The PDK used here is IHP SG13G2 with a modified .lib file: the timing, capacitance and power values were changed, while the .lef, .gds and wire RC files are unchanged. All results below are for the modified .lib, and differ from what the original PDK gives.

File: src/rtl/if_stage_pkg.sv
// Shared fetch-stage definitions: state encoding and PC constants.
// Imported by if_pc_reg and if_stage.
package if_stage_pkg;

    typedef enum logic [1:0] {
        S_REQ  = 2'd0,
        S_HAVE = 2'd1,
        S_KILL = 2'd2
    } fetch_state_t;

    localparam logic [31:0] NOP_INSTR    = 32'h0000_0000;
    localparam logic [31:0] PC_STEP      = 32'd4;
    localparam logic [31:0] RESET_PC_DEF = 32'h0000_0000;

endpackage

File: src/rtl/if_pc_reg.sv
// Fetch PC register: reset/load/hold, next-PC mux and +4 adder.
// Optional misaligned-redirect check under IF_MISALIGN_CHK_EN.
module if_pc_reg
    import if_stage_pkg::*;
#(
    parameter logic [31:0] RESET_PC = RESET_PC_DEF
) (
    input  logic        clk,
    input  logic        rst,
    input  logic        ld,
    input  logic        redir,
    input  logic [31:0] target,
    output logic [31:0] pc,
    output logic [31:0] pc_plus4,
    output logic        err
);

    logic [31:0] pc_q;
    logic [31:0] tgt;
    logic [31:0] nxt;

    assign pc_plus4 = pc_q + PC_STEP;
    assign pc       = pc_q;

`ifdef IF_MISALIGN_CHK_EN
    logic mis;
    logic err_q;

    assign mis = redir && (target[1:0] != 2'b00);
    assign tgt = {target[31:2], 2'b00};
    assign err = err_q;

    // Sticky error on any taken misaligned redirect
    always_ff @(posedge clk) begin
        if (!rst)
            err_q <= 1'b0;
        else if (ld && mis)
            err_q <= 1'b1;
    end
`else
    assign tgt = target;
    assign err = 1'b0;
`endif

    assign nxt = redir ? tgt : pc_plus4;

    // PC register with synchronous reset and load enable
    always_ff @(posedge clk) begin
        if (!rst)
            pc_q <= RESET_PC;
        else if (ld)
            pc_q <= nxt;
    end

endmodule

File: src/rtl/if_stage.sv
// Instruction-fetch stage: imem req/ack handshake, stall buffer, redirect kill.
// Build option: IF_MISALIGN_CHK_EN enables the misaligned-redirect flag.
module if_stage
    import if_stage_pkg::*;
#(
    parameter logic [31:0] RESET_PC = RESET_PC_DEF
) (
    input  logic        clk,
    input  logic        rst,
    input  logic        StallF,
    input  logic        PCSrcD,
    input  logic [31:0] PCBranchD,
    output logic        imem_req,
    output logic [31:0] imem_addr,
    input  logic        imem_ack,
    input  logic [31:0] imem_rdata,
    output logic [31:0] Ins,
    output logic        InsValidF,
    output logic [31:0] PCF,
    output logic [31:0] PCPlus4F,
    output logic        FetchErrF
);

    fetch_state_t state;
    fetch_state_t nstate;

    logic [31:0] ins_buf;
    logic [31:0] kill_addr;
    logic        pc_ld;
    logic        buf_ld;
    logic        kill_ld;

    if_pc_reg #(
        .RESET_PC (RESET_PC)
    ) u_pc (
        .clk      (clk),
        .rst      (rst),
        .ld       (pc_ld),
        .redir    (PCSrcD),
        .target   (PCBranchD),
        .pc       (PCF),
        .pc_plus4 (PCPlus4F),
        .err      (FetchErrF)
    );

    // Handshake next-state, PC load control and output muxing
    always_comb begin
        nstate    = state;
        pc_ld     = 1'b0;
        buf_ld    = 1'b0;
        kill_ld   = 1'b0;
        imem_req  = 1'b0;
        imem_addr = PCF;
        Ins       = NOP_INSTR;
        InsValidF = 1'b0;
        if (rst) begin
            unique case (state)
                S_REQ: begin
                    imem_req = 1'b1;
                    if (imem_ack) begin
                        Ins       = imem_rdata;
                        InsValidF = 1'b1;
                        if (StallF) begin
                            buf_ld = 1'b1;
                            nstate = S_HAVE;
                        end else begin
                            pc_ld = 1'b1;
                        end
                    end else if (PCSrcD) begin
                        pc_ld   = 1'b1;
                        kill_ld = 1'b1;
                        nstate  = S_KILL;
                    end
                end
                S_KILL: begin
                    imem_req  = 1'b1;
                    imem_addr = kill_addr;
                    pc_ld     = PCSrcD;
                    if (imem_ack)
                        nstate = S_REQ;
                end
                S_HAVE: begin
                    Ins       = ins_buf;
                    InsValidF = 1'b1;
                    if (!StallF) begin
                        pc_ld  = 1'b1;
                        nstate = S_REQ;
                    end
                end
                default: nstate = S_REQ;
            endcase
        end
    end

    // Fetch state register
    always_ff @(posedge clk) begin
        if (!rst)
            state <= S_REQ;
        else
            state <= nstate;
    end

    // Buffer for a word acked while the pipeline is stalled
    always_ff @(posedge clk) begin
        if (!rst)
            ins_buf <= NOP_INSTR;
        else if (buf_ld)
            ins_buf <= imem_rdata;
    end

    // Address of the beat being drained after a redirect
    always_ff @(posedge clk) begin
        if (!rst)
            kill_addr <= 32'h0;
        else if (kill_ld)
            kill_addr <= PCF;
    end

endmodule

File: config.mk
export PLATFORM = ihp-sg13g2
export DESIGN_NAME = if_stage
export DESIGN_NICKNAME = d
export VERILOG_FILES = /design/src/rtl/if_stage_pkg.sv /design/src/rtl/if_pc_reg.sv /design/src/rtl/if_stage.sv
export SDC_FILE = /design/constraint.sdc
export NUM_CORES = 1
export LEC_CHECK = 0
export ABC_AREA = 1
export BUFFER_PORTS_ARGS = -buffer_cell sg13g2_buf_2
export CAP_MARGIN = 20
export CORE_UTILIZATION = 31
export CTS_BUF_LIST = sg13g2_buf_4
export DETAILED_ROUTE_END_ITERATION = 12
export LIB_FILES = /design/modified/sg13g2_stdcell_typ_1p20V_25C.lib
export MAX_ROUTING_LAYER = Metal4
export RECOVER_POWER = 100
export SYNTH_ARGS = -nofsm -noshare
export SYNTH_HDL_FRONTEND = slang
export SYNTH_SLANG_ARGS = --single-unit
File: constraint.sdc
create_clock -name clk -period 3.9 [get_ports clk]
set_clock_uncertainty 0.05 [all_clocks]
set_input_delay 0.585 -clock clk [delete_from_list [all_inputs] [get_ports clk]]
set_output_delay 0.585 -clock clk [all_outputs]
set_load 0.01 [all_outputs]
File: ihp-sg13g2_excerpts/config.mk
# Some lines of ihp-sg13g2/config.mk
# The design's config.mk overrides what is set with ?=.
export DONT_USE_CELLS += \
sg13g2_lgcp_1 \
sg13g2_sighold \
sg13g2_slgcp_1 \
sg13g2_dfrbp_2
export MIN_ROUTING_LAYER    ?= Metal2
export MAX_ROUTING_LAYER    ?= Metal5
File: ihp-sg13g2_excerpts/tech.lef
# Some lines of ihp-sg13g2/lef/sg13g2_tech.lef
LAYER Metal2
  TYPE ROUTING ;
  DIRECTION VERTICAL ;
  PITCH 0.48 ;
  WIDTH 0.20 ;
END Metal2
LAYER Metal3
  TYPE ROUTING ;
  DIRECTION HORIZONTAL ;
  PITCH 0.42 ;
  WIDTH 0.20 ;
END Metal3
LAYER Metal4
  TYPE ROUTING ;
  DIRECTION VERTICAL ;
  PITCH 0.48 ;
  WIDTH 0.20 ;
END Metal4
LAYER Metal5
  TYPE ROUTING ;
  DIRECTION HORIZONTAL ;
  PITCH 0.42 ;
  WIDTH 0.20 ;
END Metal5
# Some lines of ihp-sg13g2/lef/sg13g2_stdcell.lef
SITE CoreSite
  CLASS CORE ;
  SIZE 0.48 BY 3.78 ;
END CoreSite
File: ihp-sg13g2_excerpts/setRC.tcl
# Some lines of ihp-sg13g2/setRC.tcl
# Resistance in kohm and capacitance in pF, per um of wire. Final timing uses extracted values instead.
set_layer_rc -layer Metal2 -resistance 2.53519E-03 -capacitance 1.69121E-04
set_layer_rc -layer Metal3 -resistance 1.54329E-03 -capacitance 1.82832E-04
set_layer_rc -layer Metal4 -resistance 6.31424E-04 -capacitance 1.66454E-04
set_layer_rc -layer Metal5 -resistance 6.84051E-04 -capacitance 8.57431E-05
set_wire_rc -signal -resistance 2.07259E-03 -capacitance 1.73072E-04
set_wire_rc -clock -resistance 2.48603E-03 -capacitance 1.44812E-04
File: ihp-sg13g2_excerpts/modified/cells.lib
/* modified .lib: these are not the original PDK's values */
/* An excerpt, not the whole library; the values are the modified ones that the flow read. It holds,
   for a selection of cell families, the type with the most instances after synthesis of run 1. It
   also covers part of the worst setup path after layout of run 1. Delay tables are given for some
   arcs of that path, cut to the rows and columns near its slews and loads. Further tables are
   examples, with their first few index points only. Everything else is left out. */
/* /design/modified/sg13g2_stdcell_typ_1p20V_25C.lib (modified) */
library (sg13g2_stdcell_typ_1p20V_25C) {
  delay_model : table_lookup;
  capacitive_load_unit (1,pf);
  leakage_power_unit : "1pW";
  time_unit : "1ns";
  voltage_unit : "1V";
  nom_voltage : 1.2;
  power_lut_template (POWER_7x7ds1) {
    variable_1 : input_transition_time;
    variable_2 : total_output_net_capacitance;
  }
  lu_table_template (TIMING_DELAY_7x7ds1) {
    variable_1 : input_net_transition;
    variable_2 : total_output_net_capacitance;
  }
  power_lut_template (passive_POWER_7x1ds1) {
    variable_1 : input_transition_time;
  }
  cell (sg13g2_a21oi_1) {
    area : 9.072;
    cell_leakage_power : 275.89;
    pin (Y) {
      direction : "output";
      function : "!((A1*A2)+B1)";
      timing () {
        related_pin : "A1";
        timing_sense : negative_unate;
        timing_type : combinational;
        cell_rise (TIMING_DELAY_7x7ds1) {
          index_1 ("0.0186, 0.0966, 0.174");
          index_2 ("0.001, 0.0234");
          values ( \
            "0.0609833, 0.232314", \
            "0.0944421, 0.274511", \
            "0.112758, 0.309988" \
          );
        }
      }
    }
    pin (A1) {
      direction : "input";
      capacitance : 0.00304406;
    }
    pin (A2) {
      direction : "input";
      capacitance : 0.00307998;
    }
    pin (B1) {
      direction : "input";
      capacitance : 0.00290707;
    }
  }
  cell (sg13g2_and3_1) {
    area : 12.7008;
    pin (X) {
      direction : "output";
      function : "(A*B*C)";
      timing () {
        related_pin : "A";
        timing_sense : positive_unate;
        timing_type : combinational;
        cell_rise (TIMING_DELAY_7x7ds1) {
          index_1 ("0.0186, 0.0966, 0.174");
          index_2 ("0.001, 0.0234, 0.039");
          values ( \
            "0.0692233, 0.127441, 0.161293", \
            "0.093709, 0.15232, 0.186393", \
            "0.111534, 0.171327, 0.205417" \
          );
        }
      }
    }
    pin (A) {
      direction : "input";
      capacitance : 0.00319501;
    }
    pin (B) {
      direction : "input";
      capacitance : 0.00316816;
    }
    pin (C) {
      direction : "input";
      capacitance : 0.00317832;
    }
  }
  cell (sg13g2_and3_2) {
    area : 12.7008;
    cell_leakage_power : 392.394;
    pin (X) {
      direction : "output";
      function : "(A*B*C)";
    }
    pin (A) {
      direction : "input";
      capacitance : 0.00321862;
    }
    pin (B) {
      direction : "input";
      capacitance : 0.00318019;
    }
    pin (C) {
      direction : "input";
      capacitance : 0.00318508;
    }
  }
  cell (sg13g2_buf_1) {
    area : 7.2576;
    cell_leakage_power : 125.761;
    pin (X) {
      direction : "output";
      function : "A";
      timing () {
        related_pin : "A";
        timing_sense : positive_unate;
        timing_type : combinational;
        cell_rise (TIMING_DELAY_7x7ds1) {
          index_1 ("0.0966, 0.174, 0.3294");
          index_2 ("0.001, 0.0234");
          values ( \
            "0.0672092, 0.120875", \
            "0.0840683, 0.138331", \
            "0.107655, 0.16419" \
          );
        }
      }
    }
    pin (A) {
      direction : "input";
      capacitance : 0.00330455;
    }
  }
  cell (sg13g2_dfrbpq_1) {
    area : 48.9888;
    cell_leakage_power : 1021.03;
    pin (Q) {
      direction : "output";
      function : "IQ";
      timing () {
        related_pin : "CLK";
        timing_sense : non_unate;
        timing_type : rising_edge;
        cell_rise (TIMING_DELAY_7x7ds1) {
          index_1 ("0.0186, 0.0966, 0.174");
          index_2 ("0.0234, 0.039");
          values ( \
            "0.225987, 0.270169", \
            "0.264896, 0.309197", \
            "0.290955, 0.335244" \
          );
        }
      }
    }
    pin (CLK) {
      direction : "input";
      capacitance : 0.00418222;
      internal_power () {
        rise_power (passive_POWER_7x1ds1) {
          index_1 ("0.0186, 0.0966, 0.174");
          values ( \
            "0.00651761, 0.00628969, 0.00630527" \
          );
        }
      }
    }
    pin (D) {
      direction : "input";
      capacitance : 0.00214363;
    }
    pin (RESET_B) {
      direction : "input";
      capacitance : 0.00768086;
    }
    ff (IQ,IQN) {
      clear : "RESET_B'";
      clocked_on : "CLK";
      next_state : "D";
    }
  }
  cell (sg13g2_inv_1) {
    area : 5.4432;
    cell_leakage_power : 69.3035;
    pin (Y) {
      direction : "output";
      function : "!(A)";
      timing () {
        related_pin : "A";
        timing_sense : negative_unate;
        timing_type : combinational;
        cell_rise (TIMING_DELAY_7x7ds1) {
          index_1 ("0.0186, 0.0966, 0.174");
          index_2 ("0.001, 0.0234, 0.039");
          values ( \
            "0.0143953, 0.0594278, 0.0896959", \
            "0.0278834, 0.0891653, 0.120639", \
            "0.0346215, 0.112721, 0.147866" \
          );
        }
      }
    }
    pin (A) {
      direction : "input";
      capacitance : 0.00372769;
    }
  }
  cell (sg13g2_nand2_1) {
    area : 7.2576;
    cell_leakage_power : 187.677;
    pin (Y) {
      direction : "output";
      function : "!(A*B)";
      internal_power () {
        related_pin : "B";
        rise_power (POWER_7x7ds1) {
          index_1 ("0.0186, 0.0966");
          index_2 ("0.001, 0.0234, 0.039");
          values ( \
            "0.00109335, 0.00117604, 0.00116221", \
            "0.00100784, 0.00109974, 0.00110265" \
          );
        }
      }
    }
    pin (A) {
      direction : "input";
      capacitance : 0.00360741;
    }
    pin (B) {
      direction : "input";
      capacitance : 0.00372265;
    }
  }
  cell (sg13g2_nand3_1) {
    area : 9.072;
    pin (Y) {
      direction : "output";
      function : "!(A*B*C)";
      timing () {
        related_pin : "A";
        timing_sense : negative_unate;
        timing_type : combinational;
        cell_fall (TIMING_DELAY_7x7ds1) {
          index_1 ("0.0186, 0.0966");
          index_2 ("0.001, 0.0234");
          values ( \
            "0.0500797, 0.205477", \
            "0.0791395, 0.247472" \
          );
        }
      }
    }
    pin (A) {
      direction : "input";
      capacitance : 0.00359971;
    }
    pin (B) {
      direction : "input";
      capacitance : 0.00376186;
    }
    pin (C) {
      direction : "input";
      capacitance : 0.00372396;
    }
  }
  cell (sg13g2_nor2_1) {
    area : 7.2576;
    cell_leakage_power : 180.773;
    pin (Y) {
      direction : "output";
      function : "!(A+B)";
      timing () {
        related_pin : "A";
        timing_sense : negative_unate;
        timing_type : combinational;
        cell_rise (TIMING_DELAY_7x7ds1) {
          index_1 ("0.0186, 0.0966");
          index_2 ("0.001, 0.0234, 0.039");
          values ( \
            "0.0453037, 0.18675, 0.283712", \
            "0.0708594, 0.220363, 0.317651" \
          );
        }
      }
    }
    pin (A) {
      direction : "input";
      capacitance : 0.00380085;
    }
    pin (B) {
      direction : "input";
      capacitance : 0.00364882;
    }
  }
  cell (sg13g2_o21ai_1) {
    area : 9.072;
    cell_leakage_power : 182.362;
    pin (Y) {
      direction : "output";
      function : "!((A1+A2)*B1)";
      timing () {
        related_pin : "A1";
        timing_sense : negative_unate;
        timing_type : combinational;
        cell_rise (TIMING_DELAY_7x7ds1) {
          index_1 ("0.0186, 0.0966");
          index_2 ("0.001, 0.0234, 0.039");
          values ( \
            "0.0775361, 0.259407, 0.383941", \
            "0.110604, 0.296997, 0.42186" \
          );
        }
      }
      internal_power () {
        related_pin : "B1";
        rise_power (POWER_7x7ds1) {
          index_1 ("0.0186, 0.0966, 0.174");
          index_2 ("0.001, 0.0234");
          values ( \
            "0.00124282, 0.0016197", \
            "0.00113027, 0.00144649", \
            "0.00123908, 0.00134034" \
          );
        }
      }
    }
    pin (A1) {
      direction : "input";
      capacitance : 0.00357384;
    }
    pin (A2) {
      direction : "input";
      capacitance : 0.00354104;
    }
    pin (B1) {
      direction : "input";
      capacitance : 0.00340221;
    }
  }
  cell (sg13g2_tiehi) {
    area : 7.2576;
    cell_leakage_power : 95.2284;
    pin (L_HI) {
      direction : "output";
      function : "1";
    }
  }
  cell (sg13g2_xnor2_1) {
    area : 14.5152;
    cell_leakage_power : 245.406;
    pin (Y) {
      direction : "output";
      function : "!(A^B)";
      timing () {
        related_pin : "B";
        timing_sense : non_unate;
        timing_type : combinational;
        cell_rise (TIMING_DELAY_7x7ds1) {
          index_1 ("0.0186, 0.0966, 0.174");
          index_2 ("0.001, 0.0234");
          values ( \
            "0.0461972, 0.176606", \
            "0.0739303, 0.211899", \
            "0.0913234, 0.245487" \
          );
        }
      }
    }
    pin (A) {
      direction : "input";
      capacitance : 0.00657749;
    }
    pin (B) {
      direction : "input";
      capacitance : 0.00595332;
    }
  }
}
Results with the modified .lib:
* Word-level counts from Yosys, hierarchy flattened
Index checks and enable logic that the tools add are counted.
** Storage, ports and cells
- Input port bits :: 69
- Word-level logic and storage cells :: 43
- Register bits :: 98
** Cells by class
- Multiplexer cells :: 29
- Reduce and logical (&&, ||, !) cells :: 3
- Equality and inequality tests :: 6
- Add/sub/neg operators :: 1
** Operators with widths (count)
- 2-to-1 mux 32 bit :: 5
- one-hot mux 32 bit (2 select lines) :: 1
- adder 32 x 3 -> 32 bit, second input constant :: 1
- 2-to-1 mux 1 bit :: 15
- 2-to-1 mux 2 bit :: 5
- != test 3 bit, second input constant :: 2
- one-hot mux 2 bit (3 select lines) :: 1
- != test 2 bit, second input constant :: 2
- AND reduction 4 bit :: 1
- one-hot mux 1 bit (3 select lines) :: 1
- == test 2 x 1 -> 1 bit, second input constant :: 1
- == test 2 bit, second input constant :: 1
- logical NOT 2 bit :: 1
- one-hot mux 1 bit (2 select lines) :: 1
- OR reduction 2 bit :: 1

* Longest topological paths before layout
Gate-level depths: netlist of run 1.
- Depth in word-level cells :: 4
- Gate-level depth with buffers :: 16
- Mapped depth without buffers :: 15

* By module
A second synthesis of run 1 with hierarchy kept.
** Second synthesis, totals
- Cells, all modules :: 718
- Area total of the unflattened synthesis :: 9986.1 um^2
** Modules (own cells, without submodules)
- if_stage :: cells each 482, instances 1, sequential area each 3233.3 um^2, area an instance 6470.2 um^2
- if_pc_reg :: cells each 236, instances 1, sequential area each 1567.6 um^2, area an instance 3516.0 um^2

* Worst setup path before layout of run 1
Ideal clock, no wire load.
- Kind :: reg-to-output
- Start :: register u_pc.pc_q[2], in the netlist u_pc.pc[2]
- End :: output port PCPlus4F[31]
- Stages on the path, launching flop included :: 15
- Arrival time :: 1.731 ns
- Setup slack :: 1.534 ns
- Path through :: dfrbpq_1 and3_2 and4_2 and3_2 and3_1 buf_4 and3_2 and3_2 and3_2 and3_2 and3_2 and3_2 and3_1 xnor2_1 inv_1
** Between the ends
- Longest elaborated chain between the ends :: 1
** RTL lines
- start: declaration :: line if_pc_reg.sv:18 : logic [31:0] pc_q;
- start signal: assignment :: line if_pc_reg.sv:52 : pc_q <= nxt;
- adder 32 x 3 -> 32 bit :: line if_pc_reg.sv:22 : assign pc_plus4 = pc_q + PC_STEP;
- end: declaration :: line if_stage.sv:20 : output logic [31:0] PCPlus4F,
Every way passes these cells.

* Final worst setup path of run 1
- Start :: register u_pc.pc_q[2], in the netlist u_pc.pc[2]
- End :: output port PCPlus4F[28]
Same word-level chain as after synthesis.

* Use of the excerpt's cells after synthesis of run 1
** Instances and area
- o21ai_1 :: count 141, area of all instances 1279.2 um^2
- dfrbpq_1 :: count 98, area of all instances 4800.9 um^2
- inv_1 :: count 83, area of all instances 451.8 um^2
- nand2_1 :: count 79, area of all instances 573.4 um^2
- nor2_1 :: count 52, area of all instances 377.4 um^2
- buf_1 :: count 45, area of all instances 326.6 um^2
- a21oi_1 :: count 44, area of all instances 399.2 um^2
- nand3_1 :: count 34, area of all instances 308.4 um^2
- xnor2_1 :: count 21, area of all instances 304.8 um^2
- and3_2 :: count 8, area of all instances 101.6 um^2
- and3_1 :: count 2, area of all instances 25.4 um^2
- tiehi :: count 1, area of all instances 7.3 um^2
- other types (13) :: count 60, area of all instances 682.0 um^2
- all cells :: count 668, area of all instances 9637.9 um^2

* Slew, load and delay along the final worst setup path of run 1
Extracted parasitics: loads include the wires, and delays are computed at the effective capacitance, not at the whole load.
** Start of the path
- Kind :: reg-to-output
- Clock arrival at the launching flip-flop :: 0.2715 ns
** Arc by arc
- dfrbpq_1 :: timing arc CLK -> Q, edge in and out rise -> rise, input wire delay 0.0000 ns, input slew 0.0517 ns, fanout 7, output load 0.0364 pF, arc delay 0.2789 ns, arrival at the output 0.5504 ns
- and3_1 :: timing arc A -> X, edge in and out rise -> rise, input wire delay 0.0006 ns, input slew 0.1557 ns, fanout 3, output load 0.0174 pF, arc delay 0.1508 ns, arrival at the output 0.7018 ns
- and4_1 :: timing arc B -> X, edge in and out rise -> rise, input wire delay 0.0002 ns, input slew 0.0678 ns, fanout 3, output load 0.0168 pF, arc delay 0.1576 ns, arrival at the output 0.8596 ns
- and3_1 :: timing arc A -> X, edge in and out rise -> rise, input wire delay 0.0002 ns, input slew 0.0700 ns, fanout 4, output load 0.0253 pF, arc delay 0.1479 ns, arrival at the output 1.0077 ns
- and3_1 :: timing arc A -> X, edge in and out rise -> rise, input wire delay 0.0003 ns, input slew 0.0880 ns, fanout 5, output load 0.0248 pF, arc delay 0.1524 ns, arrival at the output 1.1604 ns
- and3_1 :: timing arc A -> X, edge in and out rise -> rise, input wire delay 0.0005 ns, input slew 0.0865 ns, fanout 3, output load 0.0215 pF, arc delay 0.1437 ns, arrival at the output 1.3046 ns
- and3_1 :: timing arc A -> X, edge in and out rise -> rise, input wire delay 0.0005 ns, input slew 0.0792 ns, fanout 4, output load 0.0239 pF, arc delay 0.1478 ns, arrival at the output 1.4529 ns
- and3_1 :: timing arc A -> X, edge in and out rise -> rise, input wire delay 0.0001 ns, input slew 0.0837 ns, fanout 4, output load 0.0260 pF, arc delay 0.1537 ns, arrival at the output 1.6068 ns
- and3_1 :: timing arc A -> X, edge in and out rise -> rise, input wire delay 0.0003 ns, input slew 0.0900 ns, fanout 3, output load 0.0187 pF, arc delay 0.1378 ns, arrival at the output 1.7448 ns
- and3_1 :: timing arc A -> X, edge in and out rise -> rise, input wire delay 0.0003 ns, input slew 0.0707 ns, fanout 3, output load 0.0179 pF, arc delay 0.1294 ns, arrival at the output 1.8746 ns
- and2_2 :: timing arc A -> X, edge in and out rise -> rise, input wire delay 0.0002 ns, input slew 0.0679 ns, fanout 3, output load 0.0174 pF, arc delay 0.1024 ns, arrival at the output 1.9772 ns
- nand3_1 :: timing arc A -> Y, edge in and out rise -> fall, input wire delay 0.0002 ns, input slew 0.0405 ns, fanout 1, output load 0.0088 pF, arc delay 0.1136 ns, arrival at the output 2.0910 ns
- xnor2_1 :: timing arc B -> Y, edge in and out fall -> rise, input wire delay 0.0001 ns, input slew 0.1142 ns, fanout 2, output load 0.0112 pF, arc delay 0.1424 ns, arrival at the output 2.2335 ns
- buf_1 :: timing arc A -> X, edge in and out rise -> rise, input wire delay 0.0001 ns, input slew 0.1253 ns, fanout 1, output load 0.0137 pF, arc delay 0.1039 ns, arrival at the output 2.3375 ns
** At the end point
- Arrival time :: 2.3377 ns
- Data required time :: 3.2650 ns
- Setup slack :: 0.9273 ns

Results with the modified .lib:
==> results of run 1 <==
-- cells by family after synthesis --
| group | Yosys count |
|---|---|
| AOI/OAI and AO/OA | 210 |
| and+or+nand+nor | 205 |
| buffers and inverters | 131 |
| DFF | 98 |
| xor gates and xnor gates | 22 |
| other | 2 |
-- worst max-delay path: stages, from the launching register on --
cell	delay [ps]
sg13g2_dfrbpq_1	280
sg13g2_and3_1	150
sg13g2_and4_1	160
sg13g2_and3_1	150
sg13g2_and3_1	150
sg13g2_and3_1	140
sg13g2_and3_1	150
sg13g2_and3_1	150
sg13g2_and3_1	140
sg13g2_and3_1	130
sg13g2_and2_2	100
sg13g2_nand3_1	110
sg13g2_xnor2_1	140
sg13g2_buf_1	100
-- per-stage QoR --
stage | area [µm²] | worst slack, ps | total power (µW) | util [%]
CTS | 12600 | 1000 | 1540 | 41.1
finish | 12300 | 927 | 1510 | 40.4
detailed placement | 12200 | 1270 | 1100 | 40.1
global placement | 12200 | 1360 | 1100 | 40.1
global route | 12300 | 776 | 1600 | 40.4
floorplan | 10300 | 1530 | 986 | -
-- registers in the layout (all words and copies together), names as in the netlist --
name and count:
ins_buf 32, state 2, kill_addr 32, u_pc.pc 32
-- where the power goes --
group          internal [µW]  total (µW)  switching, µW
clock network            124         430            305
registers                830         851           20.9
logic                   57.5         226            169
-- layout by cell type (no fill, tap or decap), drive strengths merged --
master,count
and3,10
a21oi,44
and4,1
and2,4
a221oi,19
nor3,16
o21ai,141
xor2,1
inv,97
nand3,34
a22oi,6
nor4,2
tielo,1
xnor2,21
nor2b,6
buf,279
nor2,53
dfrbpq,98
tiehi,98
nand2,79
-- worst max path at each step --
stage / startpoint / to / slack, ps / cells after the start
2_1_floorplan: u_pc.pc[2] / PCPlus4F[31] / 1530 / 14
3_3_place_gp: u_pc.pc[2] / PCPlus4F[31] / 1360 / 14
3_5_place_dp: imem_ack / u_pc.pc[0] / 1270 / 14
4_1_cts: u_pc.pc[2] / PCPlus4F[31] / 1000 / 14
5_1_grt: u_pc.pc[2] / PCPlus4F[28] / 780 / 13
6_report: u_pc.pc[2] / PCPlus4F[28] / 930 / 13
-- layer usage --
layer	global-route usage, %	up-vias
Metal1	-	2874
Metal2	17.2	2403
Metal3	12.5	95
Metal4	0.0694	0
Metal5	-	-
-- layout make-up --
cell class | instances | area, µm² | area share, %
repair buffers | 262 | 2040 | 16.5
flip-flops and latches | 98 | 4800 | 38.9
multi-input cells | 437 | 4010 | 32.5
tie cells | 99 | 719 | 5.82
clock buffers | 17 | 247 | 2.00
clock inverters | 14 | 76.2 | 0.618
inverters | 83 | 452 | 3.66
==> load_flow_metrics.sql, run 1 <==
INSERT INTO impl_metrics (metric_group, metric, value, unit) VALUES
('synth', 'synthFlopType', 'sg13g2_dfrbpq_1', ''),
('worst_setup_path', 'crit_type', 'reg2out', ''),
('clocking', 'cts_tree', 'built', ''),
('drt', 'wl_per_cell', '24.4', 'µm'),
('hold_path', 'hold_wc_path_type', 'reg2reg', ''),
('clocking', 'number_of_buffers_added_by_the_clock_tree_synthesis_step', '17', ''),
('sta', 'unrepaired_setup_endpoints_after_global_routing', 'false', ''),
('cells_and_area', 'fill_cells', '2067', ''),
('synth', 'syn-mean-instance-area', '14.4', 'µm²'),
('sta', 'hold_viol_final', '0', ''),
('clocking', 'cts_setup_buffers', '0', ''),
('sta', 'period_share', '76.2', '%'),
('floorplanning', 'die_area', '44700', 'µm²'),
('drt', 'metal4RoutedLength', '528', 'µm'),
('global_route', 'globalRouteOverflowTotal', '0', ''),
('drt', 'first_pass_iteration_count_of_the_detailed_router', '4', ''),
('synth', 'netlist.area_leader.share', '49.8', '%'),
('worst_setup_path', 'worst_ep_required_time', '3260', 'ps'),
('floorplanning', 'die_w', '211', 'µm'),
('drt', 'highest_layer', 'Metal4', ''),
('synth', 'synth_xor_xnor_area_share', '3.31', '%'),
('global_route', 'grt_max_degree', '17', ''),
('cells_and_area', 'antennaDiodeCount', '0', ''),
('sta', 'pins_over_their_fanout_limit', '1', ''),
('floorplanning', 'placementRows', '46', ''),
('sta', 'fin_hold_ws', '261', 'ps'),
('run_status', 'violations', 'fanout limit', ''),
('synth', 'synth-compound-area-share', '21.0', '%'),
('global_route', 'grt_util_all_layers', '10.1', '%'),
('placement', 'gp_routability_congestion', '0.699', ''),
('worst_setup_path', 'number_of_cells_traversed_by_the_worst_register_to_register_path', '14', ''),
('run_status', 'outcome', 'complete, but fails checks', ''),
('drt', 'routed-wl-metal3', '11.9', 'mm'),
('sta', 'clock.fmax', '336', 'MHz'),
('synth', 'netlist_top_cells_area', 'sg13g2_dfrbpq_1, sg13g2_o21ai_1, sg13g2_nand2_1', ''),
('clocking', 'clockBufferDepth', '2', ''),
('global_route', 'wire_length_of_the_first_global_routing_pass', '37.2', 'mm'),
('sta', 'finalMaxSlewViolations', '0', ''),
('clocking', 'cts_htree_levels', '4', ''),
('synth', 'synth_warnings', '1', ''),
('placement', 'place.port_buffers', '198', ''),
('hold_path', 'worstHoldPathCells', '2', ''),
('synth', 'netlist_top_cells_count', 'sg13g2_o21ai_1, sg13g2_dfrbpq_1, sg13g2_inv_1', ''),
('synth', 'synth.most_common_cell', 'sg13g2_o21ai_1', ''),
('cells_and_area', 'finish.cell_count_without_fillers', '1010', ''),
('clocking', 'holdBufCountCts', '0', ''),
('synth', 'yosys.area.top_type', 'sg13g2_dfrbpq_1', ''),
('worst_setup_path', 'crit-reg2reg-capture', 'u_pc.pc[28]', ''),
('synth', 'post_synthesis_mux_area_share', '0', '%'),
('synth', 'synth.cell_area', '9640', 'µm²'),
('sta', 'tightest_slew', '424', 'ps'),
('drt', 'vias', '5372', ''),
('drt', 'route.final.wire_length', '24.6', 'mm'),
('worst_setup_path', 'worstPathMaxFanout', '7', ''),
('power_and_ir_drop', 'power.leakage', '1.90', 'µW'),
('cells_and_area', 'final_net_count', '1067', ''),
('worst_setup_path', 'start_kind', 'flip-flop', ''),
('synth', 'ys_seq_area_share', '49.8', '%'),
('drt', 'detail_route.drc_violations', '0', ''),
('clocking', 'cts-resized-gates', '0', ''),
('drt', 'metal2Wirelength', '12.2', 'mm'),
('power_and_ir_drop', 'vdd_drop_max', '0.00223', 'V'),
('global_route', 'vias_in_the_first_global_route', '5527', ''),
('placement', 'placed_cells_incl_taps', '979', ''),
('worst_setup_path', 'worst_r2r_startpoint', 'u_pc.pc[2]', ''),
('sta', 'sum_of_negative_setup_slack', '0', 'ps'),
('clocking', 'clk_pin_slew', '50', 'ps'),
('clocking', 'worst_skew_pair.late_latency', '270', 'ps'),
('drt', 'drt-vias-per-instance', '5.32', ''),
('placement', 'dp_hpwl', '20.2', 'mm'),
('global_route', 'antenna_found_initial', '0', '');
Power figures use the tool's default switching activity.
==> run 2, diff against run 1 <==
clock period = 2.58 ns   (was 3.9 ns; I/O delays follow)
Results with the modified .lib:
==> run 2 against run 1 <==
Against the previous run:
- the run still ends with fanout limit unresolved
- cell count up 1.7%
- register-to-register slack worse by 1100 ps
- via count up 0.74%
- combinational power up 60%
- critical path depth up 1
- power up 52%
- utilization up 1.1 points
- count of clock-buffer cells in the layout unchanged
- clock power up 51%
- critical endpoint is now PCPlus4F[31]
- largest power group unchanged
- highest routed layer unchanged
==> load_flow_metrics.sql, run 2 (synthesis results as in run 1) <==
INSERT INTO impl_metrics (metric_group, metric, value, unit) VALUES
('run_status', 'outcome', 'complete, but fails checks', ''),
('run_status', 'violations', 'fanout limit', ''),
('sta', 'post-route-min-period', '2470', 'ps'),
('worst_setup_path', 'worstPathMaxFanout', '5', ''),
('cells_and_area', 'final_net_count', '1084', ''),
('drt', 'drt-vias-per-instance', '5.27', ''),
('global_route', 'globalRouteOverflowTotal', '0', ''),
('sta', 'final-setup-viol-count', '0', ''),
('global_route', 'grt_util_all_layers', '10.2', '%'),
('power_and_ir_drop', 'powerDensity', '181', 'nW/µm²'),
('worst_setup_path', 'max_stage_delay', '200', 'ps'),
('floorplanning', 'die_height', '211', 'µm'),
('placement', 'dp_hpwl', '20.3', 'mm'),
('sta', 'clock.fmax', '405', 'MHz'),
('cells_and_area', 'fill_cells', '1994', ''),
('worst_setup_path', 'critPathCaptureType', 'output port', ''),
('clocking', 'worst_skew_pair.late_latency', '270', 'ps'),
('sta', 'finalMaxSlewViolations', '0', ''),
('drt', 'first_pass_iteration_count_of_the_detailed_router', '4', ''),
('worst_setup_path', 'worst_ep_arrival_time', '2030', 'ps'),
('floorplanning', 'die_area', '44700', 'µm²'),
('drt', 'detailed_route_iter0_violations', '225', ''),
('sta', 'pins_over_their_fanout_limit', '1', ''),
('worst_setup_path', 'crit-reg2reg-capture', 'u_pc.pc[27]', ''),
('hold_path', 'hold_wc_path_type', 'in2reg', ''),
('clocking', 'cts_tree', 'built', ''),
('hold_path', 'startpoint_of_the_tightest_hold_check_path', 'PCBranchD[16]', ''),
('worst_setup_path', 'timing.reg2reg.setup_slack', '480', 'ps'),
('cells_and_area', 'p_r_area_growth_vs_syn', '31.5', '%'),
('floorplanning', 'placementRows', '46', ''),
('power_and_ir_drop', 'report.power.total', '2300', 'µW'),
('drt', 'route.final.wire_length', '24.7', 'mm'),
('worst_setup_path', 'setup.worst_path.start', 'u_pc.pc[2]', ''),
('drt', 'route.antenna.remaining_nets', '0', ''),
('worst_setup_path', 'critPathCapture', 'PCPlus4F[31]', ''),
('worst_setup_path', 'start_kind', 'flip-flop', ''),
('sta', 'tightest_slew', '372', 'ps'),
('clocking', 'number_of_buffers_added_by_the_clock_tree_synthesis_step', '17', ''),
('cells_and_area', 'drive_above_1_share', '21.1', '%'),
('drt', 'vias', '5412', ''),
('floorplanning', 'die_w', '211', 'µm'),
('worst_setup_path', 'crit_type', 'reg2out', ''),
('floorplanning', 'coreArea', '30500', 'µm²'),
('sta', 'timing.slew.headroom', '85.2', '%'),
('sta', 'period_share', '95.7', '%'),
('job', 'max-cap-violations', '0', ''),
('placement', 'placed_cells_incl_taps', '983', ''),
('worst_setup_path', 'crit_top_cell', 'sg13g2_and3_2', ''),
('cells_and_area', 'top_library_cells_by_usage_in_the_layout_fill_and_taps_aside', 'sg13g2_buf_2, sg13g2_o21ai_1, sg13g2_tiehi', ''),
('placement', 'place.port_buffers', '198', ''),
('drt', 'detail_route.drc_violations', '0', ''),
('worst_setup_path', 'worstPathCellList', 'and3_2 -> and4_2 -> and3_2 -> and3_2 -> and3_2 -> and3_2 -> and3_2 -> and3_2 -> and3_2 -> and3_2 -> and3_1 -> xnor2_1 -> inv_1 -> buf_2', ''),
('cells_and_area', 'finish.cell_count_without_fillers', '1027', ''),
('power_and_ir_drop', 'power.leakage', '1.90', 'µW'),
('floorplanning', 'well_tap_count', '0', ''),
('clocking', 'cts_htree_levels', '4', ''),
('global_route', 'vias_in_the_first_global_route', '5600', ''),
('clocking', 'clockBufferDepth', '2', ''),
('sta', 'hold_viol_final', '0', ''),
('worst_setup_path', 'number_of_cells_traversed_by_the_worst_register_to_register_path', '11', ''),
('global_route', 'wire_length_of_the_first_global_routing_pass', '37.6', 'mm'),
('global_route', 'antenna_found_initial', '0', ''),
('worst_setup_path', 'cp_slowest_cell', 'sg13g2_dfrbpq_1', ''),
('clocking', 'root_buffer', 'sg13g2_buf_4', ''),
('floorplanning', 'floorplan.initialDensity', '31.6', '%'),
('cells_and_area', 'antennaDiodeCount', '0', ''),
('clocking', 'clk_pin_slew', '50', 'ps'),
('global_route', 'grt_max_degree', '17', ''),
('worst_setup_path', 'worst_r2r_startpoint', 'state[0]', ''),
('cells_and_area', 'mostFrequentLayoutCell', 'sg13g2_buf_2', ''),
('power_and_ir_drop', 'vdd_drop_max', '0.00304', 'V'),
('floorplanning', 'top_level_ports', '200', ''),
('placement', 'gp_routability_congestion', '0.702', ''),
('sta', 'unrepaired_setup_endpoints_after_global_routing', 'true', ''),
('clocking', 'clock_sink_count', '98', ''),
('worst_setup_path', 'worst_ep_required_time', '2140', 'ps'),
('drt', 'wl_per_cell', '24.0', 'µm');
-- run 2: cell count changes in the layout (fill, tap and decap cells not counted), sizes merged --
cell / before / now
buf: 279 / 296
-- run 2: worst max-delay path: cells and delay by family (launching register included) --
| kind | cells | cell delay (ps) |
|---|---|---|
| AND/OR/NAND/NOR | 11 | 1340 |
| flip-flops | 1 | 200 |
| buffers and inverters | 2 | 110 |
| XOR/XNOR | 1 | 100 |
-- run 2: final cells by class --
class | instances | area (µm²) | area share, %
sequential | 98 | 4800 | 37.9
multi-input combinational | 437 | 4010 | 31.7
timing repair buffer | 279 | 2360 | 18.6
tie | 99 | 719 | 5.67
inverter | 83 | 452 | 3.57
clock buffer | 17 | 247 | 1.95
clock inverter | 14 | 76.2 | 0.601
-- run 2: worst min-delay path by stage --
stage,slack (ps),depth (start not counted),to
floorplan,230,2,ins_buf[23]
global placement,250,2,ins_buf[8]
detailed placement,250,2,ins_buf[8]
CTS,220,3,u_pc.pc[16]
global route,210,3,u_pc.pc[16]
finish,250,3,u_pc.pc[16]
-- run 2: stage by stage --
step / cell area, µm² / TNS, ps / hold WS, ps / util [%] / worst slack [ps]
floorplan: 10300 / 0 / 234 / - / 412
global placement: 12300 / 0 / 245 / 40.2 / 275
detailed placement: 12300 / 0 / 249 / 40.2 / 234
CTS: 12600 / 0 / 224 / 41.3 / 25.9
global route: 12700 / -83.9 / 211 / 41.5 / -40.1
finish: 12700 / 0 / 249 / 41.5 / 110
-- run 2: repair_timing --
action / CTS / global route
setup endpoints to repair: 4 / 5
pin swaps: 0 / 2
gates resized for setup: 3 / 0
endpoints found under the hold margin: 0 / 0
setup buffers: 2 / 11
hold buffers: 0 / 0
-- run 2: layer usage --
| layer | GRT usage (%) | routed length (µm) | share of wire (%) |
|---|---|---|---|
| Metal5 | - | 0 | 0 |
| Metal4 | 0.188 | 464 | 1.9 |
| Metal3 | 12.8 | 12000 | 49 |
| Metal2 | 16.9 | 12200 | 49 |
-- run 2: report_power, final --
group,internal (µW),switching [µW]
clock,187,462
combinational,101,261
sequential,1260,29.3
==> run 3, diff against run 2 <==
SYNTH_HIERARCHICAL = 1   (was default)
Results with the modified .lib:
==> run 3 against run 2 <==
Against the previous run:
- the run still ends with fanout limit unresolved
- sequential share of layout area shrank 1.0 points
- synthesized cell count up 7.5%
- setup slack got worse by 73 ps
- critical path type unchanged
- critical endpoint is now PCPlus4F[30]
- largest cell class unchanged
- highest routed layer unchanged
==> load_flow_metrics.sql, run 3 <==
INSERT INTO impl_metrics (metric_group, metric, value, unit) VALUES
('cells_and_area', 'fill_cells', '2074', ''),
('floorplanning', 'well_tap_count', '0', ''),
('hold_path', 'hold_wc_path_type', 'in2reg', ''),
('sta', 'fin_hold_ws', '258', 'ps'),
('clocking', 'root_buffer', 'sg13g2_buf_4', ''),
('power_and_ir_drop', 'powerDensity', '180', 'nW/µm²'),
('global_route', 'globalRouteOverflowTotal', '0', ''),
('global_route', 'vias_in_the_first_global_route', '5907', ''),
('cells_and_area', 'antennaDiodeCount', '0', ''),
('sta', 'hold_viol_final', '0', ''),
('global_route', 'grt_util_all_layers', '9.90', '%'),
('synth', 'netlist_top_cells_count', 'sg13g2_nor2_1, sg13g2_o21ai_1, sg13g2_dfrbpq_1', ''),
('floorplanning', 'top_level_ports', '200', ''),
('drt', 'vias', '5539', ''),
('synth', 'synthFlopType', 'sg13g2_dfrbpq_1', ''),
('drt', 'drt-vias-per-instance', '5.14', ''),
('sta', 'final-setup-viol-count', '0', ''),
('cells_and_area', 'final_net_count', '1135', ''),
('synth', 'synth.cell_area', '9990', 'µm²'),
('power_and_ir_drop', 'vdd_drop_max', '0.00258', 'V'),
('synth', 'syn-mean-instance-area', '13.9', 'µm²'),
('clocking', 'clk_pin_slew', '50', 'ps'),
('worst_setup_path', 'crit_type', 'reg2out', ''),
('drt', 'first_pass_iteration_count_of_the_detailed_router', '4', ''),
('sta', 'post-route-min-period', '2540', 'ps'),
('floorplanning', 'coreArea', '31800', 'µm²'),
('clocking', 'clock_sink_count', '98', ''),
('run_status', 'outcome', 'complete, but fails checks', ''),
('synth', 'ys_seq_area_share', '48.1', '%'),
('placement', 'gp_routability_congestion', '0.716', ''),
('drt', 'wl_per_cell', '23.2', 'µm'),
('synth', 'yosys.area.top_type', 'sg13g2_dfrbpq_1', ''),
('floorplanning', 'placementRows', '47', ''),
('synth', 'synth_warnings', '4', ''),
('sta', 'clock.fmax', '393', 'MHz'),
('sta', 'period_share', '98.5', '%'),
('worst_setup_path', 'critPathCaptureType', 'output port', ''),
('synth', 'synth.most_common_cell', 'sg13g2_nor2_1', ''),
('global_route', 'grt_max_degree', '17', ''),
('clocking', 'clockBufferDepth', '2', ''),
('cells_and_area', 'drive_above_1_share', '20.9', '%'),
('power_and_ir_drop', 'power.leakage', '1.99', 'µW'),
('drt', 'route.final.wire_length', '25.0', 'mm'),
('sta', 'timing.slew.headroom', '89.1', '%'),
('floorplanning', 'die_w', '214', 'µm'),
('worst_setup_path', 'worst_ep_required_time', '2140', 'ps'),
('synth', 'netlist_top_cells_area', 'sg13g2_dfrbpq_1, sg13g2_o21ai_1, sg13g2_nor2_1', ''),
('worst_setup_path', 'worst_ep_arrival_time', '2110', 'ps'),
('clocking', 'worst_skew_pair.late_latency', '270', 'ps'),
('worst_setup_path', 'start_kind', 'flip-flop', ''),
('cells_and_area', 'finish.cell_count_without_fillers', '1078', ''),
('drt', 'detail_route.drc_violations', '0', ''),
('placement', 'place.port_buffers', '198', ''),
('synth', 'post_synthesis_sequential_element_count', '98', ''),
('floorplanning', 'die_height', '214', 'µm'),
('clocking', 'holdBufCountCts', '0', ''),
('cells_and_area', 'p_r_area_growth_vs_syn', '30.4', '%'),
('synth', 'syn-instance-count', '718', ''),
('sta', 'pins_over_their_fanout_limit', '1', ''),
('clocking', 'cts_tree', 'built', ''),
('cells_and_area', 'mostFrequentLayoutCell', 'sg13g2_buf_2', ''),
('job', 'max-cap-violations', '0', ''),
('cells_and_area', 'top_library_cells_by_usage_in_the_layout_fill_and_taps_aside', 'sg13g2_buf_2, sg13g2_nor2_1, sg13g2_inv_1', ''),
('clocking', 'cts_htree_levels', '4', ''),
('sta', 'unrepaired_setup_endpoints_after_global_routing', 'true', ''),
('drt', 'detailed_route_iter0_violations', '241', ''),
('placement', 'placed_cells_incl_taps', '1031', ''),
('clocking', 'number_of_buffers_added_by_the_clock_tree_synthesis_step', '17', ''),
('floorplanning', 'die_area', '46000', 'µm²'),
('floorplanning', 'floorplan.initialDensity', '31.4', '%'),
('global_route', 'antenna_found_initial', '0', ''),
('global_route', 'wire_length_of_the_first_global_routing_pass', '38.0', 'mm'),
('run_status', 'violations', 'fanout limit', ''),
('sta', 'finalMaxSlewViolations', '0', ''),
('drt', 'route.antenna.remaining_nets', '0', ''),
('worst_setup_path', 'worstPathMaxFanout', '4', ''),
('placement', 'dp_hpwl', '20.5', 'mm'),
('synth', 'synth_cell_types', '28', ''),
('sta', 'tightest_slew', '272', 'ps'),
('synth', 'netlist.area_leader.share', '48.1', '%');
[run 3: critical path, cell delays in order (launching register included)]
cell and delay [ps]:
sg13g2_dfrbpq_1 200, sg13g2_and3_2 110, sg13g2_and3_2 110, sg13g2_and3_2 110
sg13g2_and3_2 110, sg13g2_and3_2 110, sg13g2_and3_2 110, sg13g2_and3_2 110
sg13g2_and3_2 110, sg13g2_and3_2 110, sg13g2_and3_2 120, sg13g2_and4_2 160
sg13g2_nand3_1 140, sg13g2_buf_1 90, sg13g2_and2_1 60, sg13g2_buf_2 60
[run 3: area by class of cell]
cell class,instances,area (µm²),share of cell area (%)
timing repair buffer,279,2360,18.1
multi-input combinational,473,4280,32.8
clock buffer,17,247,1.90
sequential,98,4800,36.9
tie,99,719,5.52
clock inverter,14,76.2,0.585
inverter,98,537,4.12
[run 3: final timing paths]
check                                   start             to  slack [ps]  depth (start not counted)
worst min register to register  kill_addr[27]  kill_addr[27]         280                          2
worst max-delay path               u_pc/pc[3]   PCPlus4F[30]          40                         15
worst min-delay path             PCBranchD[2]     u_pc/pc[2]         260                          3
worst max register to register     u_pc/pc[3]    u_pc/pc[29]         470                         16
[run 3: repair_timing]
action,4_1_cts,5_1_grt
setup buffers,9,8
pin swaps,3,3
resized for setup,0,4
endpoints found under the setup margin,5,6
[run 3: report_power, final]
| part | total [µW] | internal, µW | switching (µW) |
|---|---|---|---|
| sequential | 1300 | 1260 | 38.5 |
| clock | 659 | 187 | 470 |
| combinational | 391 | 112 | 279 |
[run 3: kinds of logic after synthesis]
group,after synthesis,share of synthesized area [%]
compound gates,143,14.3
buf+inv,144,8.98
xor+xnor,22,3.20
other cells,3,0.218
flops,98,48.1
simple gates,308,25.2
[run 3: through the flow]
step                      setup slack, ps  power, µW  setup TNS, ps  util [%]  cell area [µm²]
after global routing                -99.4       2480           -252      40.9            13000
after CTS                         0.00355       2370              0      40.8            13000
after detailed placement              163       1700              0      39.6            12600
after global placement                220       1700              0      39.6            12600
after floorplan                       261       1530              0         -            10700
final                                37.9       2350              0      40.9            13000
[run 3: layer usage]
layer / wire, µm / global-route usage [%]
Metal5: 0 / -
Metal4: 269 / 0
Metal3: 13100 / 13.4
Metal2: 11600 / 15.4
